<file path="src/rtl/pep_bsk_slot_tracker.sv">
// rtl/pep_bsk_slot_tracker.sv - BSK cache slot tracker gating PBS batch starts on slot availability
module pep_bsk_slot_tracker #(
    parameter int SLOT_NB        = 4,
    parameter int PE_NB          = 2,
    parameter int IN_PIPE_DEPTH  = 2,
    parameter int OUT_PIPE_DEPTH = 1
) (
    input  logic                        clk,
    input  logic                        a_rst_n,
    input  logic                        inc_wr_ptr_in,
    input  logic                        req_vld,
    output logic                        req_rdy,
    input  logic [$clog2(PE_NB)-1:0]    req_pe_id,
    input  logic                        batch_done,
    input  logic                        flush,
    output logic                        flush_done,
    output logic [PE_NB-1:0]            batch_start_1h,
    output logic                        inc_rd_ptr,
    output logic [$clog2(SLOT_NB):0]    fill_cnt,
    output logic [1:0]                  error
);

    localparam int PW = $clog2(SLOT_NB) + 1;
    localparam int IW = $clog2(PE_NB);

    typedef enum logic [1:0] {
        ST_IDLE,
        ST_DRAIN,
        ST_CLR,
        ST_WAIT
    } state_t;

    state_t state;
    state_t state_nxt;

    logic          flush_active;
    logic          st_clr;
    logic          wr_evt;

    logic [PW-1:0] wr_ptr;
    logic [PW-1:0] start_ptr;
    logic [PW-1:0] rd_ptr;
    logic [PW-1:0] wr_ptr_nxt;
    logic [PW-1:0] start_ptr_nxt;
    logic [PW-1:0] rd_ptr_nxt;
    logic [PW-1:0] filled;

    logic          wr_ok;
    logic          wr_ovf;
    logic          accept;
    logic          done_ok;
    logic          done_unf;
    logic [PE_NB-1:0] start_1h;
    logic [PE_NB:0]   out_stage_in;
    logic [PE_NB:0]   out_pipe [OUT_PIPE_DEPTH];

    // Flush sequencing: stop new starts, drain started batches, clear, then wait for flush release.
    always_ff @(posedge clk or negedge a_rst_n) begin
        if (!a_rst_n) begin
            state <= ST_IDLE;
        end else begin
            state <= state_nxt;
        end
    end

    always_comb begin
        state_nxt    = state;
        flush_active = 1'b1;
        flush_done   = 1'b0;
        case (state)
            ST_IDLE: begin
                flush_active = 1'b0;
                if (flush) begin
                    state_nxt = ST_DRAIN;
                end
            end
            ST_DRAIN: begin
                if (rd_ptr == start_ptr) begin
                    state_nxt = ST_CLR;
                end
            end
            ST_CLR: begin
                flush_done = 1'b1;
                state_nxt  = ST_WAIT;
            end
            ST_WAIT: begin
                if (!flush) begin
                    state_nxt = ST_IDLE;
                end
            end
            default: begin
                state_nxt = ST_IDLE;
            end
        endcase
    end

    assign st_clr = (state == ST_CLR);

    generate
        if (IN_PIPE_DEPTH == 0) begin : g_in_direct
            assign wr_evt = inc_wr_ptr_in;
        end else begin : g_in_pipe
            logic [IN_PIPE_DEPTH-1:0] in_pipe;

            always_ff @(posedge clk or negedge a_rst_n) begin
                if (!a_rst_n) begin
                    in_pipe <= '0;
                end else if (st_clr) begin
                    in_pipe <= '0;
                end else begin
                    in_pipe[0] <= inc_wr_ptr_in;
                    for (int i = 1; i < IN_PIPE_DEPTH; i++) begin
                        in_pipe[i] <= in_pipe[i-1];
                    end
                end
            end

            assign wr_evt = in_pipe[IN_PIPE_DEPTH-1];
        end
    endgenerate

    // All eligibility decisions look at the pre-update pointers only.
    assign filled   = wr_ptr - rd_ptr;
    assign req_rdy  = (wr_ptr != start_ptr) & ~flush_active;
    assign accept   = req_vld & req_rdy;
    assign wr_ovf   = wr_evt & ~st_clr & (filled == PW'(SLOT_NB));
    assign wr_ok    = wr_evt & ~st_clr & (filled != PW'(SLOT_NB));
    assign done_unf = batch_done & ~st_clr & (rd_ptr == start_ptr);
    assign done_ok  = batch_done & ~st_clr & (rd_ptr != start_ptr);

    assign wr_ptr_nxt    = wr_ptr + PW'(wr_ok);
    assign start_ptr_nxt = start_ptr + PW'(accept);
    assign rd_ptr_nxt    = rd_ptr + PW'(done_ok);

    always_ff @(posedge clk or negedge a_rst_n) begin
        if (!a_rst_n) begin
            wr_ptr    <= '0;
            start_ptr <= '0;
            rd_ptr    <= '0;
            fill_cnt  <= '0;
            error     <= '0;
        end else if (st_clr) begin
            wr_ptr    <= '0;
            start_ptr <= '0;
            rd_ptr    <= '0;
            fill_cnt  <= '0;
            error     <= '0;
        end else begin
            wr_ptr    <= wr_ptr_nxt;
            start_ptr <= start_ptr_nxt;
            rd_ptr    <= rd_ptr_nxt;
            fill_cnt  <= wr_ptr_nxt - rd_ptr_nxt;
            error     <= error | {done_unf, wr_ovf};
        end
    end

    // An out-of-range destination matches no bit, so the start pulse is all-zero.
    always_comb begin
        start_1h = '0;
        for (int i = 0; i < PE_NB; i++) begin
            start_1h[i] = accept & (req_pe_id == IW'(i));
        end
    end

    assign out_stage_in = {done_ok, start_1h};

    always_ff @(posedge clk or negedge a_rst_n) begin
        if (!a_rst_n) begin
            for (int i = 0; i < OUT_PIPE_DEPTH; i++) begin
                out_pipe[i] <= '0;
            end
        end else begin
            out_pipe[0] <= out_stage_in;
            for (int i = 1; i < OUT_PIPE_DEPTH; i++) begin
                out_pipe[i] <= out_pipe[i-1];
            end
        end
    end

    assign inc_rd_ptr     = out_pipe[OUT_PIPE_DEPTH-1][PE_NB];
    assign batch_start_1h = out_pipe[OUT_PIPE_DEPTH-1][PE_NB-1:0];

endmodule

</file>
<file path="config.mk">
export PLATFORM = ihp-sg13g2
export DESIGN_NAME = pep_bsk_slot_tracker
export DESIGN_NICKNAME = d
export VERILOG_FILES = /design/src/rtl/pep_bsk_slot_tracker.sv
export SDC_FILE = /design/constraint.sdc
export NUM_CORES = 1
export LEC_CHECK = 0
export BUFFER_PORTS_ARGS = -buffer_cell sg13g2_buf_2
export CAP_MARGIN = 0
export CELL_PAD_IN_SITES_DETAIL_PLACEMENT = 1
export CELL_PAD_IN_SITES_GLOBAL_PLACEMENT = 1
export CORE_MARGIN = 18
export CORE_UTILIZATION = 41
export DETAILED_ROUTE_END_ITERATION = 10
export PLACE_DENSITY_LB_ADDON = 0.15
export SLEW_MARGIN = 20
export SYNTH_ARGS = -nofsm -noshare
export SYNTH_HDL_FRONTEND = slang
export SYNTH_SLANG_ARGS = --single-unit
</file>
<file path="constraint.sdc">
create_clock -name clk -period 1.3 [get_ports clk]
set_input_delay 0.39 -clock clk [delete_from_list [all_inputs] [get_ports clk]]
set_output_delay 0.39 -clock clk [all_outputs]
set_load 0.02 [all_outputs]
</file>
<file path="ihp-sg13g2_excerpts/config.mk">
# Some lines of ihp-sg13g2/config.mk
# The design's config.mk overrides what is set with ?=.
export DONT_USE_CELLS += \
sg13g2_lgcp_1 \
sg13g2_sighold \
sg13g2_slgcp_1 \
sg13g2_dfrbp_2
export IO_PLACER_V ?= Metal2
export IO_PLACER_H ?= Metal3
export CORE_MARGIN ?= 17.5
export PLACE_DENSITY ?= 0.65
export MIN_ROUTING_LAYER    ?= Metal2
export MAX_ROUTING_LAYER    ?= Metal5
</file>
<file path="ihp-sg13g2_excerpts/tech.lef">
# Some lines of ihp-sg13g2/lef/sg13g2_tech.lef
LAYER Metal1
  TYPE ROUTING ;
  DIRECTION HORIZONTAL ;
  PITCH 0.42 ;
  WIDTH 0.16 ;
END Metal1
LAYER Metal2
  TYPE ROUTING ;
  DIRECTION VERTICAL ;
  PITCH 0.48 ;
  WIDTH 0.20 ;
END Metal2
LAYER Metal3
  TYPE ROUTING ;
  DIRECTION HORIZONTAL ;
  PITCH 0.42 ;
  WIDTH 0.20 ;
END Metal3
LAYER Metal4
  TYPE ROUTING ;
  DIRECTION VERTICAL ;
  PITCH 0.48 ;
  WIDTH 0.20 ;
END Metal4
LAYER Metal5
  TYPE ROUTING ;
  DIRECTION HORIZONTAL ;
  PITCH 0.42 ;
  WIDTH 0.20 ;
END Metal5
# Some lines of ihp-sg13g2/lef/sg13g2_stdcell.lef
SITE CoreSite
  CLASS CORE ;
  SIZE 0.48 BY 3.78 ;
END CoreSite
</file>
<file path="ihp-sg13g2_excerpts/setRC.tcl">
# Some lines of ihp-sg13g2/setRC.tcl
# kohm/um and pF/um, for estimates until the routed wires are extracted.
set_layer_rc -layer Metal2 -resistance 2.53519E-03 -capacitance 1.69121E-04
set_layer_rc -layer Metal3 -resistance 1.54329E-03 -capacitance 1.82832E-04
set_layer_rc -layer Metal4 -resistance 6.31424E-04 -capacitance 1.66454E-04
set_layer_rc -layer Metal5 -resistance 6.84051E-04 -capacitance 8.57431E-05
set_wire_rc -signal -resistance 2.07259E-03 -capacitance 1.73072E-04
set_wire_rc -clock -resistance 2.48603E-03 -capacitance 1.44812E-04
</file>
<file path="ihp-sg13g2_excerpts/cells.lib">
/* Excerpt of the cell library that the flow read, with its values unchanged. It holds, for a
   selection of cell families, the type with the most total area after synthesis (run 1). Some cells
   of the worst setup path after synthesis (run 1) are included. Some of that path's arcs have their
   delay table, in full. Of an arc's conditions, only those that set its delay on the path are kept.
   The other tables are samples, cut to their first index points. Other cells, attributes and tables
   are omitted. */
/* ihp-sg13g2/lib/sg13g2_stdcell_typ_1p20V_25C.lib */
library (sg13g2_stdcell_typ_1p20V_25C) {
  delay_model : table_lookup;
  capacitive_load_unit (1,pf);
  leakage_power_unit : "1pW";
  time_unit : "1ns";
  voltage_unit : "1V";
  input_threshold_pct_fall : 50;
  input_threshold_pct_rise : 50;
  nom_temperature : 25;
  nom_voltage : 1.2;
  output_threshold_pct_fall : 50;
  output_threshold_pct_rise : 50;
  slew_lower_threshold_pct_fall : 20;
  slew_lower_threshold_pct_rise : 20;
  slew_upper_threshold_pct_fall : 80;
  slew_upper_threshold_pct_rise : 80;
  operating_conditions (sg13g2_stdcell_typ_1p20V_25C) {
    process : 1;
    temperature : 25;
    voltage : 1.2;
  }
  power_lut_template (POWER_7x7ds1) {
    variable_1 : input_transition_time;
    variable_2 : total_output_net_capacitance;
  }
  lu_table_template (TIMING_DELAY_7x7ds1) {
    variable_1 : input_net_transition;
    variable_2 : total_output_net_capacitance;
  }
  power_lut_template (passive_POWER_7x1ds1) {
    variable_1 : input_transition_time;
  }
  cell (sg13g2_a21oi_1) {
    area : 9.072;
    cell_leakage_power : 114.477;
    pin (Y) {
      direction : "output";
      function : "!((A1*A2)+B1)";
      max_capacitance : 0.3;
    }
    pin (A1) {
      direction : "input";
      capacitance : 0.00301392;
    }
    pin (A2) {
      direction : "input";
      capacitance : 0.00304949;
    }
    pin (B1) {
      direction : "input";
      capacitance : 0.00287829;
    }
  }
  cell (sg13g2_a221oi_1) {
    area : 14.5152;
    pin (Y) {
      direction : "output";
      function : "!((A1*A2)+(B1*B2)+C1)";
      max_capacitance : 0.3;
      timing () {
        related_pin : "B2";
        timing_sense : negative_unate;
        timing_type : combinational;
        when : "(A1 * !A2 * B1 * !C1)";
        cell_rise (TIMING_DELAY_7x7ds1) {
          index_1 ("0.0186, 0.0966, 0.174, 0.3294, 0.6408, 1.263, 2.5074");
          index_2 ("0.001, 0.0234, 0.039, 0.0648, 0.108, 0.18, 0.3");
          values ( \
            "0.107336, 0.3069, 0.444153, 0.670791, 1.05023, 1.68157, 2.73412", \
            "0.136267, 0.33759, 0.475176, 0.70241, 1.08132, 1.71433, 2.76564", \
            "0.157489, 0.364341, 0.502094, 0.729024, 1.10886, 1.74051, 2.79396", \
            "0.190059, 0.415989, 0.55627, 0.784059, 1.16386, 1.79589, 2.8489", \
            "0.23475, 0.5061, 0.657984, 0.894278, 1.27707, 1.90975, 2.9628", \
            "0.292029, 0.639331, 0.81966, 1.08393, 1.48967, 2.13348, 3.18669", \
            "0.375875, 0.83052, 1.06028, 1.38107, 1.84952, 2.54799, 3.6347" \
          );
        }
      }
    }
    pin (A1) {
      direction : "input";
      capacitance : 0.00296655;
    }
    pin (A2) {
      direction : "input";
      capacitance : 0.00300247;
    }
    pin (B1) {
      direction : "input";
      capacitance : 0.00292453;
    }
    pin (B2) {
      direction : "input";
      capacitance : 0.00302059;
    }
    pin (C1) {
      direction : "input";
      capacitance : 0.0028559;
    }
  }
  cell (sg13g2_dfrbpq_1) {
    area : 48.9888;
    cell_leakage_power : 510.516;
    pin (Q) {
      direction : "output";
      function : "IQ";
      max_capacitance : 0.3;
    }
    pin (CLK) {
      direction : "input";
      capacitance : 0.00276968;
      internal_power () {
        rise_power (passive_POWER_7x1ds1) {
          index_1 ("0.0186, 0.0966");
          values ( \
            "0.0110468, 0.0106605" \
          );
        }
      }
    }
    pin (D) {
      direction : "input";
      capacitance : 0.00141962;
    }
    pin (RESET_B) {
      direction : "input";
      capacitance : 0.00508666;
    }
    ff (IQ,IQN) {
      clear : "RESET_B'";
      clocked_on : "CLK";
      next_state : "D";
    }
  }
  cell (sg13g2_nand3_1) {
    area : 9.072;
    pin (Y) {
      direction : "output";
      function : "!(A*B*C)";
      max_capacitance : 0.3;
      timing () {
        related_pin : "B";
        timing_sense : negative_unate;
        timing_type : combinational;
        cell_fall (TIMING_DELAY_7x7ds1) {
          index_1 ("0.0186, 0.0966, 0.174, 0.3294, 0.6408, 1.263, 2.5074");
          index_2 ("0.001, 0.0234, 0.039, 0.0648, 0.108, 0.18, 0.3");
          values ( \
            "0.0533148, 0.188643, 0.281644, 0.435409, 0.692412, 1.12095, 1.83511", \
            "0.0793009, 0.223065, 0.316535, 0.470481, 0.727995, 1.15692, 1.87092", \
            "0.0964369, 0.254611, 0.349713, 0.504202, 0.761771, 1.19054, 1.9057", \
            "0.119542, 0.308527, 0.411013, 0.569884, 0.82877, 1.25777, 1.97299", \
            "0.151558, 0.395689, 0.514605, 0.689952, 0.960926, 1.39386, 2.10871", \
            "0.19783, 0.52577, 0.675432, 0.886294, 1.19177, 1.65365, 2.38264", \
            "0.268195, 0.709684, 0.911292, 1.18024, 1.55747, 2.09096, 2.88425" \
          );
        }
      }
    }
    pin (A) {
      direction : "input";
      capacitance : 0.00287977;
    }
    pin (B) {
      direction : "input";
      capacitance : 0.00300949;
    }
    pin (C) {
      direction : "input";
      capacitance : 0.00297917;
    }
  }
  cell (sg13g2_xor2_1) {
    area : 14.5152;
    cell_leakage_power : 184.817;
    pin (X) {
      direction : "output";
      function : "(A^B)";
      max_capacitance : 0.3;
      internal_power () {
        related_pin : "B";
        rise_power (POWER_7x7ds1) {
          index_1 ("0.0186, 0.0966");
          index_2 ("0.001, 0.0234, 0.039");
          values ( \
            "0.00742155, 0.00698425, 0.00675817", \
            "0.00669373, 0.00663575, 0.00648968" \
          );
        }
      }
    }
    pin (A) {
      direction : "input";
      capacitance : 0.00574527;
    }
    pin (B) {
      direction : "input";
      capacitance : 0.00513561;
    }
  }
}
</file>
# After elaboration in Yosys (flattened, before gate mapping)
# Cells that the tools add are included.
[word_totals]
romBits = 0
latchBits = 0
wordCells = 50
ramBits = 0
regBits = 21
mem_count = 0
output_inout_bits = 10
[op_classes]
magnitude_cmp = 0
div_mod_pow = 0
eq_ne = 11
n_reduce_logical = 2
n_mux = 11
shift = 0
bitwise = 13
n_mul = 0
addsub = 5
[ops]
columns = ["operator", "n"]
rows = [
  ["3-bit two-way mux", 4],
  ["1-bit AND", 10],
  ["2-bit two-way mux", 5],
  ["3-bit by 1-bit adder with 3-bit output", 3],
  ["2-bit case mux with 4 select lines", 1],
  ["2-bit != test (second input constant)", 3],
  ["3-bit != test", 2],
  ["3-bit subtractor", 2],
  ["2-bit == test (second input constant)", 2],
  ["3-bit == test", 1],
  ["3-bit == test (second input constant)", 1],
  ["3-bit != test (second input constant)", 1],
  ["3-bit AND reduction", 1],
  ["2-bit by 1-bit == test with 1-bit output (second input constant)", 1],
  ["2-bit zero test", 1],
  ["1-bit inverter", 2],
  ["2-bit OR", 1],
  ["1-bit two-way mux", 1],
]

# Depth between registers and ports, before layout
# Gate-level depths: netlist (run 1).
[logic_depth]
ltp_word = 7
mapped_depth = 9

# Worst setup path before layout (run 1)
# Ideal clock, no wire load.
[synth_path]
path_type = "reg-to-reg"
start = "register wr_ptr[1]"
end = "register fill_cnt[2]"
setup_ns = 0.123
synth_period_minus_slack_ns = 1.238
arrival_time_ns = 1.115
t_required_ns = 1.177
stages_incl_launch_ff = 8
slack_ns = 0.062
path_cell_list = "dfrbpq_1 xnor2_1 nand3_1 a221oi_1 nand2b_2 o21ai_1 a21o_1 a21oi_1"
[synth_between]
elab_chain_cells = 6
[synth_lines]
columns = ["item", "line", "source"]
rows = [
  ["from (decl)", "40", "logic [PW-1:0] wr_ptr;"],
  ["from (signal assigned)", "149", "wr_ptr <= wr_ptr_nxt;"],
  ["3-bit subtractor", "123", "assign filled = wr_ptr - rd_ptr;"],
  ["3-bit != test", "127", "assign wr_ok = wr_evt & ~st_clr & (filled != PW'(SLOT_NB));"],
  ["1-bit AND", "127", ""],
  ["3-bit by 1-bit adder with 3-bit output *", "131", "assign wr_ptr_nxt = wr_ptr + PW'(wr_ok);"],
  ["3-bit subtractor *", "152", "fill_cnt <= wr_ptr_nxt - rd_ptr_nxt;"],
  ["3-bit two-way mux *", "142", "end else if (st_clr) begin"],
  ["to (signal assigned)", "152", ""],
  ["to (decl)", "19", "output logic [$clog2(SLOT_NB):0] fill_cnt,"],
]
# Every way passes the cells marked *; elsewhere a longest branch is shown, timed or not.
# A chain may end at the register's enable or synchronous reset.

# Final worst setup path (run 1)
[layout_path]
start = "register rd_ptr[2]"
end = "register fill_cnt[2]"
[layout_between]
elab_chain_cells = 6
word_cells_on_any_way = 9
cone_classes = "add/sub (4); eq/ne (2); mux (1); bitwise (2)"
[layout_lines]
columns = ["item", "line", "source"]
rows = [
  ["from (decl)", "42", "logic [PW-1:0] rd_ptr;"],
  ["from (signal assigned)", "151", "rd_ptr <= rd_ptr_nxt;"],
  ["3-bit subtractor", "123", ""],
  ["3-bit != test", "127", ""],
  ["1-bit AND", "127", ""],
  ["3-bit by 1-bit adder with 3-bit output", "131", ""],
  ["3-bit subtractor *", "152", ""],
  ["3-bit two-way mux *", "142", ""],
]
# Marked as above.

# Cells and area after synthesis (run 1), for the excerpt's cell types
[synth_cells_by_type]
columns = ["cell_type", "n", "total_area_um2"]
rows = [
  ["dfrbpq_1", 21, 1028.8],
  ["xor2_1", 10, 145.2],
  ["a21oi_1", 10, 90.7],
  ["a221oi_1", 3, 43.5],
  ["nand3_1", 4, 36.3],
  ["other types (19)", 63, 631.4],
  ["all cells", 111, 1975.9],
]

# Cell delays on the worst setup path before layout (run 1)
# Ideal clock, no wire load.
[synth_path_start]
path_type = "reg-to-reg"
launch_clock_arrival_ns = 0.0000
[synth_arcs]
columns = ["cell_type", "arc", "edge_in_out", "input_slew_ns", "fanout", "load_cap_pF", "arc_delay_ns"]
rows = [
  ["dfrbpq_1", "CLK->Q", "rise->rise", 0.0000, 5, 0.0253, 0.2177],
  ["xnor2_1", "B->Y", "rise->rise", 0.1107, 5, 0.0139, 0.1617],
  ["nand3_1", "B->Y", "rise->fall", 0.1522, 1, 0.0030, 0.1051],
  ["a221oi_1", "B2->Y", "fall->rise", 0.0714, 3, 0.0110, 0.2163],
  ["nand2b_2", "B->Y", "rise->fall", 0.2058, 4, 0.0148, 0.1098],
  ["o21ai_1", "A1->Y", "fall->rise", 0.0853, 2, 0.0060, 0.1267],
  ["a21o_1", "A2->X", "rise->rise", 0.1067, 1, 0.0031, 0.1277],
  ["a21oi_1", "A2->Y", "rise->fall", 0.0300, 1, 0.0014, 0.0498],
]
[synth_path_end]
arrival_time_ns = 1.1148
t_required_ns = 1.1773
slack_ns = 0.0624

==> flow_summary_export.csv, run 1 <==
group,metric,value,unit
critical_path,worstPathMaxFanout,4,
cells_and_area,antenna-diode-count,0,
global_routing,grt_util_all_layers,5.400,%
sta,hold_viol_final,0,
power_and_ir_drop,power.total,2.693,mW
power_and_ir_drop,power.density,1045,nW/um^2
critical_path,worstPathCellList,"xnor2_1 -> nand3_1 -> nand4_1 -> xor2_1 -> o21ai_1 -> a21o_1 -> a21oi_2",
synthesis,syn_area,1976,um^2
clocking,clkSinkCount,21,
cells_and_area,fin_cells,170,
global_routing,grt_pass1_wl,6350,um
critical_path,critPathArrivalTime,1400,ps
clocking,clk_path_buf_depth,2,
synthesis,ys_seq_area_share,52.07,%
sta,period_minus_slack,1311,ps
status,status,"complete, but fails checks",
global_routing,grt_antenna_before_repair,0,
sta,fin_skew,8.193,ps
synthesis,synth_area_per_cell,17.80,um^2
cells_and_area,postLayoutCoreUtil,54.78,%
sta,fin_crit_sh,100.9,%
synthesis,synth_seq_cells,21,
status,violations,"negative setup slack",
placed_design,port-buffer-count,16,
route,ant_nets,0,
critical_path,critPathRequiredTime,1390,ps
power_and_ir_drop,p_leak,131.6,nW
route,drtIter0Drc,50,
route,vias,919,
sta,finalWorstSetupSlack,-11.41,ps
critical_path,path_delay_family,"XOR/XNOR gates",
route,via_per_inst,5.406,
critical_path,cp_slowest_cell,"dfrbpq_2",
sta,holdWs,265.7,ps
critical_path,end_kind,"flip-flop",
placed_design,post-dp-hpwl,3019,um
clocking,root_buffer,"buf_2",
synthesis,netlist_instances,111,
die,top_level_ports,17,
clocking,cts_hold_buf,0,
sta,drv_slew,0,
flow_run,maxCapViolCount,0,
clocking,cts_max_level,2,
clocking,clkTransAtPathRegs,70,ps
route,wl_per_cell,23.69,um
clocking,cts_tree,"built",
cells_and_area,nNetsFinal,176,
clocking,cts_made_buffers,5,
synthesis,synth_fp_nets,118,
die,coreArea,4703,um^2
die,tap_cells,0,
placed_design,gp_congestion,0.4546,
sta,worst_pin_slew,240.1,ps
sta,drv_fanout,0,
route,first_pass_iters,4,
die,start_util,42.01,%
clocking,clock_latency,200,ps
global_routing,grt_overflow,0,
min_path,hp-class,"reg2reg",
sta,fmax,0.7625,GHz
sta,setup_viol,2,
synthesis,ys_types,24,
critical_path,critPathKind,"reg2reg",
die,die_y,105.4,um
route,route.detailed.drc,0,
cells_and_area,drive_gt1_share,28.24,%
sta,final.setup.tns,-17.83,ps
power_and_ir_drop,vdd_drop_max,5.685,mV
die,chipWidth,105.4,um
critical_path,startpoint_type,"flip-flop",
sta,rsz0062_at_grt,"yes",
critical_path,slowest_delay,230,ps
die,fp-row-count,18,
critical_path,cp_num_buf_inv,0,
synthesis,ys_warn_count,1,
cells_and_area,area_growth,30.39,%
cells_and_area,nFillCells,317,
global_routing,grt_max_degree,9,
route,totalWireLength,4028,um
global_routing,grt_pass1_vias,1021,
die,die_area,11110,um^2
placed_design,dp_cells,154,
sta,slew_headroom,90.42,%
worst reg2reg max path, stage delays in order, from the launching register on:
cell	delay, ps
dfrbpq_2	230
xnor2_1	170
nand3_1	160
nand4_1	90
xor2_1	210
o21ai_1	130
a21o_1	140
a21oi_2	70
where the power goes:
| group | switching (mW) | internal (mW) | total [mW] |
|---|---|---|---|
| clock network | 0.145 | 0.0839 | 0.229 |
| registers | 0.0870 | 1.18 | 1.27 |
| logic | 0.622 | 0.573 | 1.19 |
metrics by stage:
stage               area, um^2  worst slack, ps
floorplan                 1976            62.42
global placement          2315           -27.65
detailed placement        2315           -54.28
CTS                       2468           -4.821
global route              2576           -140.4
finish                    2576           -11.41
placed cells by master (no fill, tap or decap), types with 4 or more instances in the layout:
cell type,instances
dfrbpq_2,8
xnor2_1,9
xor2_1,10
dfrbpq_1,13
and2_1,6
buf_1,29
a21oi_1,8
buf_2,24
buf_8,6
inv_1,10
nor2_1,11
nand3_1,4
per-layer routing:
layer	GRT usage [%]	vias to the layer above	share of wire [%]	routed length, um
Metal5	0	-	0	0
Metal4	0	0	0.32	13
Metal3	7.848	6	39	1562
Metal2	14.62	407	61	2452
Metal1	-	506	-	-
path summary, 6_finish.rpt:
| path | endpoint | slack (ps) | cells past startpoint | from |
|---|---|---|---|---|
| max | fill_cnt[2]$_DFF_PN0_ | -10 | 7 | rd_ptr[2]$_DFF_PN0_ |
| min | g_in_pipe.in_pipe[1]$_DFF_PN0_ | 270 | 1 | g_in_pipe.in_pipe[0]$_DFF_PN0_ |
| max reg2reg | fill_cnt[2]$_DFF_PN0_ | -10 | 7 | rd_ptr[2]$_DFF_PN0_ |
| min reg2reg | g_in_pipe.in_pipe[1]$_DFF_PN0_ | 270 | 1 | g_in_pipe.in_pipe[0]$_DFF_PN0_ |
| max in group asynchronous | out_pipe[0]$_DFF_PN0_ | 570 | 2 | a_rst_n |
| min in group asynchronous | error[0]$_DFF_PN0_ | 420 | 1 | a_rst_n |
flip-flops by register name, indices dropped and copies added, names as in the netlist:
register and cells:
fill_cnt 3, out_pipe 3, rd_ptr 3, start_ptr 3, wr_ptr 3, error 2, g_in_pipe.in_pipe 2, state 2
final cells by class:
| type | count | area, um^2 | area share (%) |
|---|---|---|---|
| Multi-Input combinational cell | 79 | 890.9 | 34.58 |
| Timing Repair Buffer | 54 | 524.4 | 20.35 |
| Clock inverter | 3 | 16.33 | 0.6338 |
| Inverter | 8 | 56.25 | 2.183 |
| Sequential cell | 21 | 1043 | 40.49 |
| Clock buffer | 5 | 45.36 | 1.761 |
cells by family after synthesis:
family / synth area share [%]
DFF: 52.07
AOI/OAI and AO/OA: 8.356
and+or+nand+nor: 20.48
buffers and inverters: 5.142
xor gates and xnor gates: 13.96
cells in the mapped netlist, drive strengths merged:
cell	instances	area share (%)
a21o	1	0.64
nand2b	3	1.7
xnor2	9	6.6
nor4	1	0.55
o21ai	2	0.92
nor3	6	2.8
dfrbpq	21	52
and3	3	1.9
inv	8	2.8
a221oi	3	2.2
xor2	10	7.3
and2	7	3.2
a21oi	10	4.6
nand3	4	1.8
buf	3	2.3
nor2b	2	0.92
nor2	11	4.0
nand4	3	1.7
and4	1	0.83
nand2	3	1.1
repair_timing:
| action | in CTS | in global routing |
|---|---|---|
| setup buffers | 2 | 7 |
| hold endpoints to repair | 0 | 0 |
| pin swaps | 7 | 16 |
| setup endpoints to repair | 2 | 4 |
| resized for setup | 17 | 9 |
Note: power is estimated with default switching activity, not from simulation.
==> run 2: changes to the inputs <==
--- a/config.mk
+++ b/config.mk
@@ -11,6 +11,7 @@
 export CELL_PAD_IN_SITES_GLOBAL_PLACEMENT = 1
 export CORE_MARGIN = 18
 export CORE_UTILIZATION = 41
+export CTS_BUF_LIST = sg13g2_buf_8 sg13g2_buf_16
 export DETAILED_ROUTE_END_ITERATION = 10
 export PLACE_DENSITY_LB_ADDON = 0.15
 export SLEW_MARGIN = 20
==> run 2 against run 1 <==
  * The run still ends with negative setup slack unresolved
  * Global-route usage is 0.20 points higher
  * Register-to-register slack barely moved
  * Clock skew decreased by 7.2 ps
==> flow_summary_export.csv, run 2 (synthesis results as in run 1) <==
group,metric,value,unit
status,status,"complete, but fails checks",
status,violations,"negative setup slack",
cells_and_area,area_growth,31.77,%
die,top_level_ports,17,
critical_path,slowest_delay,210,ps
route,totalWireLength,4162,um
cells_and_area,nFillCells,325,
min_path,hp-class,"reg2reg",
sta,drv_fanout,0,
critical_path,startpoint_type,"flip-flop",
cells_and_area,multi_input_area,889.1,um^2
route,route.detailed.drc,0,
global_routing,grt_antenna_before_repair,0,
critical_path,r2r-end,"fill_cnt[2]$_DFF_PN0_",
die,chipWidth,105.4,um
die,fp-row-count,18,
critical_path,worstPathCellList,"xnor2_1 -> nand3_1 -> buf_1 -> nor2b_1 -> xor2_1 -> xor2_1 -> nand3_1 -> a21oi_2",
route,via_per_inst,5.563,
critical_path,end_kind,"flip-flop",
cells_and_area,antenna-diode-count,0,
die,start_util,42.01,%
critical_path,rrSetupSlack,-20,ps
sta,hold_viol_final,0,
route,vias,979,
die,coreArea,4703,um^2
power_and_ir_drop,power.density,1115,nW/um^2
placed_design,dpl_worst_slack,-54.28,ps
placed_design,post-dp-hpwl,3019,um
global_routing,grt_pass1_wl,6559,um
critical_path,critPathArrivalTime,1340,ps
sta,period_minus_slack,1323,ps
global_routing,grt_max_degree,9,
route,ant_nets,0,
die,tap_cells,0,
cells_and_area,seq_area,1036,um^2
die,die_y,105.4,um
cells_and_area,final_common_cell,"buf_1",
clocking,clk_path_buf_depth,2,
cells_and_area,fin_cells,176,
clocking,clkTransAtPathRegs,30,ps
critical_path,reg2reg_from,"rd_ptr[2]$_DFF_PN0_",
critical_path,critPathRequiredTime,1320,ps
sta,holdWs,257.3,ps
sta,worst_pin_slew,260.8,ps
sta,drv_slew,0,
clocking,root_buffer,"buf_8",
flow_run,maxCapViolCount,0,
route,drtIter0Drc,48,
clocking,clkSinkCount,21,
placed_design,gp_congestion,0.4546,
critical_path,worstPathMaxFanout,4,
placed_design,dp_cells,154,
clocking,cts_made_buffers,5,
die,die_area,11110,um^2
power_and_ir_drop,vdd_drop_max,6.489,mV
clocking,clock_latency,140,ps
placed_design,port-buffer-count,16,
cells_and_area,postLayoutCoreUtil,55.36,%
route,wl_per_cell,23.65,um
sta,slew_headroom,89.60,%
critical_path,r2r_cells,8,
sta,fin_skew,0.9439,ps
cells_and_area,final_cell_mix,"buf_1, buf_2, dfrbpq_1, nor2_1",
sta,setup_viol,1,
min_path,hold-path-endpoint,"g_in_pipe.in_pipe[1]$_DFF_PN0_",
global_routing,grt_pass1_vias,1032,
cells_and_area,nNetsFinal,182,
cells_and_area,drive_gt1_share,22.16,%
clocking,cts_max_level,2,
sta,fin_crit_sh,101.7,%
power_and_ir_drop,p_leak,127.0,nW
global_routing,grt_overflow,0,
sta,rsz0062_at_grt,"yes",
min_path,hold_path_startpoint,"g_in_pipe.in_pipe[0]$_DFF_PN0_",
critical_path,critPathKind,"reg2reg",
global_routing,grt_util_all_layers,5.601,%
clocking,cts_tree,"built",
clocking,cts_hold_buf,0,
critical_path,cp_slowest_cell,"dfrbpq_2",
sta,fmax,0.7561,GHz
route,first_pass_iters,4,
min_path,whs_path_depth,1,
sta,finalWorstSetupSlack,-22.54,ps
-- run 2: cell count changes in the layout (fill, tap and decap cells not counted), sizes merged --
cell and change:
buf +6
-- run 2: cell type report --
| type | instances | area share [%] |
|---|---|---|
| timing repair buffer | 60 | 18.75 |
| inverter | 8 | 2.160 |
| clock buffer | 5 | 4.530 |
| clock inverter | 3 | 0.6272 |
| sequential | 21 | 39.79 |
| multi-input combinational | 79 | 34.15 |
-- run 2: how the worst max path moves through the flow --
stage | from | end | slack (ps) | cells past startpoint
global placement | batch_done | fill_cnt[2]$_DFF_PN0_ | -30 | 7
global route | rd_ptr[2]$_DFF_PN0_ | fill_cnt[2]$_DFF_PN0_ | -170 | 7
CTS | state[0]$_DFFE_PN0P_ | fill_cnt[2]$_DFF_PN0_ | 10 | 9
finish | rd_ptr[2]$_DFF_PN0_ | fill_cnt[2]$_DFF_PN0_ | -20 | 8
detailed placement | batch_done | fill_cnt[2]$_DFF_PN0_ | -50 | 8
floorplan | wr_ptr[1]$_DFF_PN0_ | fill_cnt[2]$_DFF_PN0_ | 60 | 7
-- run 2: routing by layer --
layer / GRT usage [%] / part of all wire (%) / wire length, um
Metal3: 7.915 / 40 / 1646
Metal2: 15.47 / 59 / 2452
Metal4: 0 / 1.5 / 64
Metal5: 0 / 0 / 0
-- run 2: critical path, delay by kind of cell, from the launching register on --
| family | cells | cell delay [ps] |
|---|---|---|
| XOR/XNOR | 3 | 440 |
| buffers and inverters | 1 | 100 |
| AND/OR/NAND/NOR | 3 | 360 |
| flip-flops | 1 | 210 |
| AO/OA/AOI/OAI | 1 | 90 |
-- run 2: report_power, final --
part | internal, mW | switching, mW
clock | 0.290 | 0.172
sequential | 1.19 | 0.0782
combinational | 0.536 | 0.640
total | 2.01 | 0.890
-- run 2: through the flow --
stage	TNS (ps)	cell area (um^2)	total power, mW
CTS	0	2511	2.835
finish	-22.54	2604	2.903
global placement	-44.82	2315	2.280
detailed placement	-58.88	2315	2.316
floorplan	0	1976	1.921
global route	-470.4	2604	3.087
-- run 2: repair_timing --
action,in CTS,in global routing
hold endpoints to repair,0,0
pin swaps,6,15
setup buffers,4,10
endpoints found under the setup margin,3,4
cloned,0,0
resized for setup,7,4
==> run 3: changes to the inputs <==
--- a/config.mk
+++ b/config.mk
@@ -7,12 +7,13 @@
 export LEC_CHECK = 0
 export BUFFER_PORTS_ARGS = -buffer_cell sg13g2_buf_2
 export CAP_MARGIN = 0
-export CELL_PAD_IN_SITES_DETAIL_PLACEMENT = 1
+export CELL_PAD_IN_SITES_DETAIL_PLACEMENT = 0
 export CELL_PAD_IN_SITES_GLOBAL_PLACEMENT = 1
 export CORE_MARGIN = 18
 export CORE_UTILIZATION = 41
 export CTS_BUF_LIST = sg13g2_buf_8 sg13g2_buf_16
 export DETAILED_ROUTE_END_ITERATION = 10
+export GPL_TIMING_DRIVEN = 1
 export PLACE_DENSITY_LB_ADDON = 0.15
 export SLEW_MARGIN = 20
 export SYNTH_ARGS = -nofsm -noshare
==> run 3 against run 2 <==
  * The flow now finishes without violations
  * Design area is 0.84% lower
  * Sequential power hardly changed
  * Core utilization is 0.46 points lower
  * Largest power group unchanged
  * Highest routed layer unchanged
==> flow_summary_export.csv, run 3 (synthesis results as in run 1) <==
group,metric,value,unit
status,status,"complete, no violations",
critical_path,reg2reg_from,"rd_ptr[2]$_DFF_PN0_",
die,coreArea,4703,um^2
cells_and_area,drive_gt1_share,24.26,%
cells_and_area,area_growth,30.67,%
flow_run,maxCapViolCount,0,
clocking,cts_max_level,2,
min_path,hold-path-endpoint,"g_in_pipe.in_pipe[1]$_DFF_PN0_",
die,tap_cells,0,
cells_and_area,postLayoutCoreUtil,54.90,%
global_routing,grt_util_all_layers,4.884,%
cells_and_area,design_area,2582,um^2
route,via_per_inst,5.426,
clocking,clock_latency,140,ps
placed_design,place_area,2315,um^2
critical_path,startpoint_type,"flip-flop",
placed_design,gp_congestion,0.4546,
placed_design,port-buffer-count,16,
critical_path,critPathArrivalTime,1300,ps
die,fp-row-count,18,
sta,drv_fanout,0,
critical_path,rrSetupSlack,20,ps
route,totalWireLength,3522,um
sta,rsz0062_at_grt,"yes",
critical_path,r2r-end,"fill_cnt[2]$_DFF_PN0_",
power_and_ir_drop,p_leak,147.0,nW
cells_and_area,final_common_cell,"buf_1",
critical_path,worstPathMaxFanout,4,
critical_path,critPathKind,"reg2reg",
sta,holdWs,257.5,ps
route,drtIter0Drc,67,
critical_path,worstPathCellList,"xor2_1 -> nand3_1 -> a221oi_1 -> buf_2 -> nand2b_2 -> o21ai_1 -> nand3_1 -> a21oi_2",
clocking,root_buffer,"buf_8",
clocking,cts_made_buffers,5,
route,ant_nets,0,
critical_path,path_delay_family,"compound AO/OA/AOI/OAI gates",
sta,setup_viol,0,
critical_path,cp_slowest_cell,"dfrbpq_2",
critical_path,critPathRequiredTime,1320,ps
clocking,clkTransAtPathRegs,30,ps
power_and_ir_drop,power.density,1116,nW/um^2
placed_design,post-dp-hpwl,2639,um
global_routing,grt_antenna_before_repair,0,
critical_path,cp_num_buf_inv,1,
power_and_ir_drop,vdd_drop_max,8.478,mV
die,start_util,42.01,%
clocking,clk_path_buf_depth,2,
global_routing,grt_pass1_wl,5731,um
placed_design,dpl_worst_slack,-20.52,ps
clocking,cts_hold_buf,0,
global_routing,grt_overflow,0,
min_path,hp-class,"reg2reg",
critical_path,r2r_cells,8,
sta,drv_slew,0,
cells_and_area,nNetsFinal,175,
global_routing,grt_pass1_vias,956,
die,die_area,11110,um^2
sta,final.setup.tns,0,ps
route,vias,917,
sta,hold_viol_final,0,
global_routing,grt_max_degree,9,
route,route.detailed.drc,0,
sta,period_minus_slack,1278,ps
sta,worst_pin_slew,224.6,ps
power_and_ir_drop,power.total,2.882,mW
route,wl_per_cell,20.84,um
min_path,hold_path_startpoint,"g_in_pipe.in_pipe[0]$_DFF_PN0_",
sta,fmax,0.7822,GHz
cells_and_area,final_cell_mix,"buf_1, buf_2, dfrbpq_1, nor2_1",
die,top_level_ports,17,
route,first_pass_iters,4,
clocking,cts_tree,"built",
cells_and_area,antenna-diode-count,0,
critical_path,crit_top_cell,"nand3_1",
die,die_y,105.4,um
min_path,whs_path_depth,1,
cells_and_area,fin_cells,169,
critical_path,slowest_delay,210,ps
clocking,clkSinkCount,21,
sta,fin_crit_sh,98.34,%
sta,slew_headroom,91.04,%
placed_design,dp_cells,154,
sta,fin_skew,1.921,ps
sta,finalWorstSetupSlack,21.55,ps
critical_path,end_kind,"flip-flop",
die,chipWidth,105.4,um
run 3: per-layer routing:
| layer | GRT usage (%) | vias up | wire [um] |
|---|---|---|---|
| Metal2 | 12.13 | 400 | 1985 |
| Metal5 | 0 | - | 0 |
| Metal1 | - | 507 | - |
| Metal4 | 0 | 0 | 47 |
| Metal3 | 7.915 | 10 | 1490 |
run 3: worst max path at each step:
stage,slack [ps],from,cells after the start,end
after floorplan,60,wr_ptr[1]$_DFF_PN0_,7,fill_cnt[2]$_DFF_PN0_
after global placement,-30,batch_done,7,fill_cnt[2]$_DFF_PN0_
after detailed placement,-20,batch_done,8,fill_cnt[2]$_DFF_PN0_
after CTS,2,rd_ptr[1]$_DFF_PN0_,8,fill_cnt[2]$_DFF_PN0_
after global routing,-70,rd_ptr[2]$_DFF_PN0_,8,fill_cnt[2]$_DFF_PN0_
final,20,rd_ptr[2]$_DFF_PN0_,8,fill_cnt[2]$_DFF_PN0_
run 3: final cells by class:
cell class,count,area [um^2]
Fill cell,271,2121
Clock buffer,5,117.9
Timing Repair Buffer,53,482.6
Sequential cell,21,1034
Multi-Input combinational cell,79,874.5
Inverter,8,56.25
Clock inverter,3,16.33
run 3: timing repair:
| action | CTS | global route |
|---|---|---|
| hold endpoints to repair | 0 | 0 |
| resized for setup | 2 | 10 |
| pin swaps | 1 | 15 |
| setup buffers | 0 | 7 |
| endpoints found under the setup margin | 2 | 4 |
run 3: power by group:
part / internal [mW] / switching, mW / total (mW)
clock network: 0.290 / 0.168 / 0.458
registers: 1.19 / 0.0719 / 1.26
logic: 0.568 / 0.599 / 1.17
total: 2.04 / 0.839 / 2.88
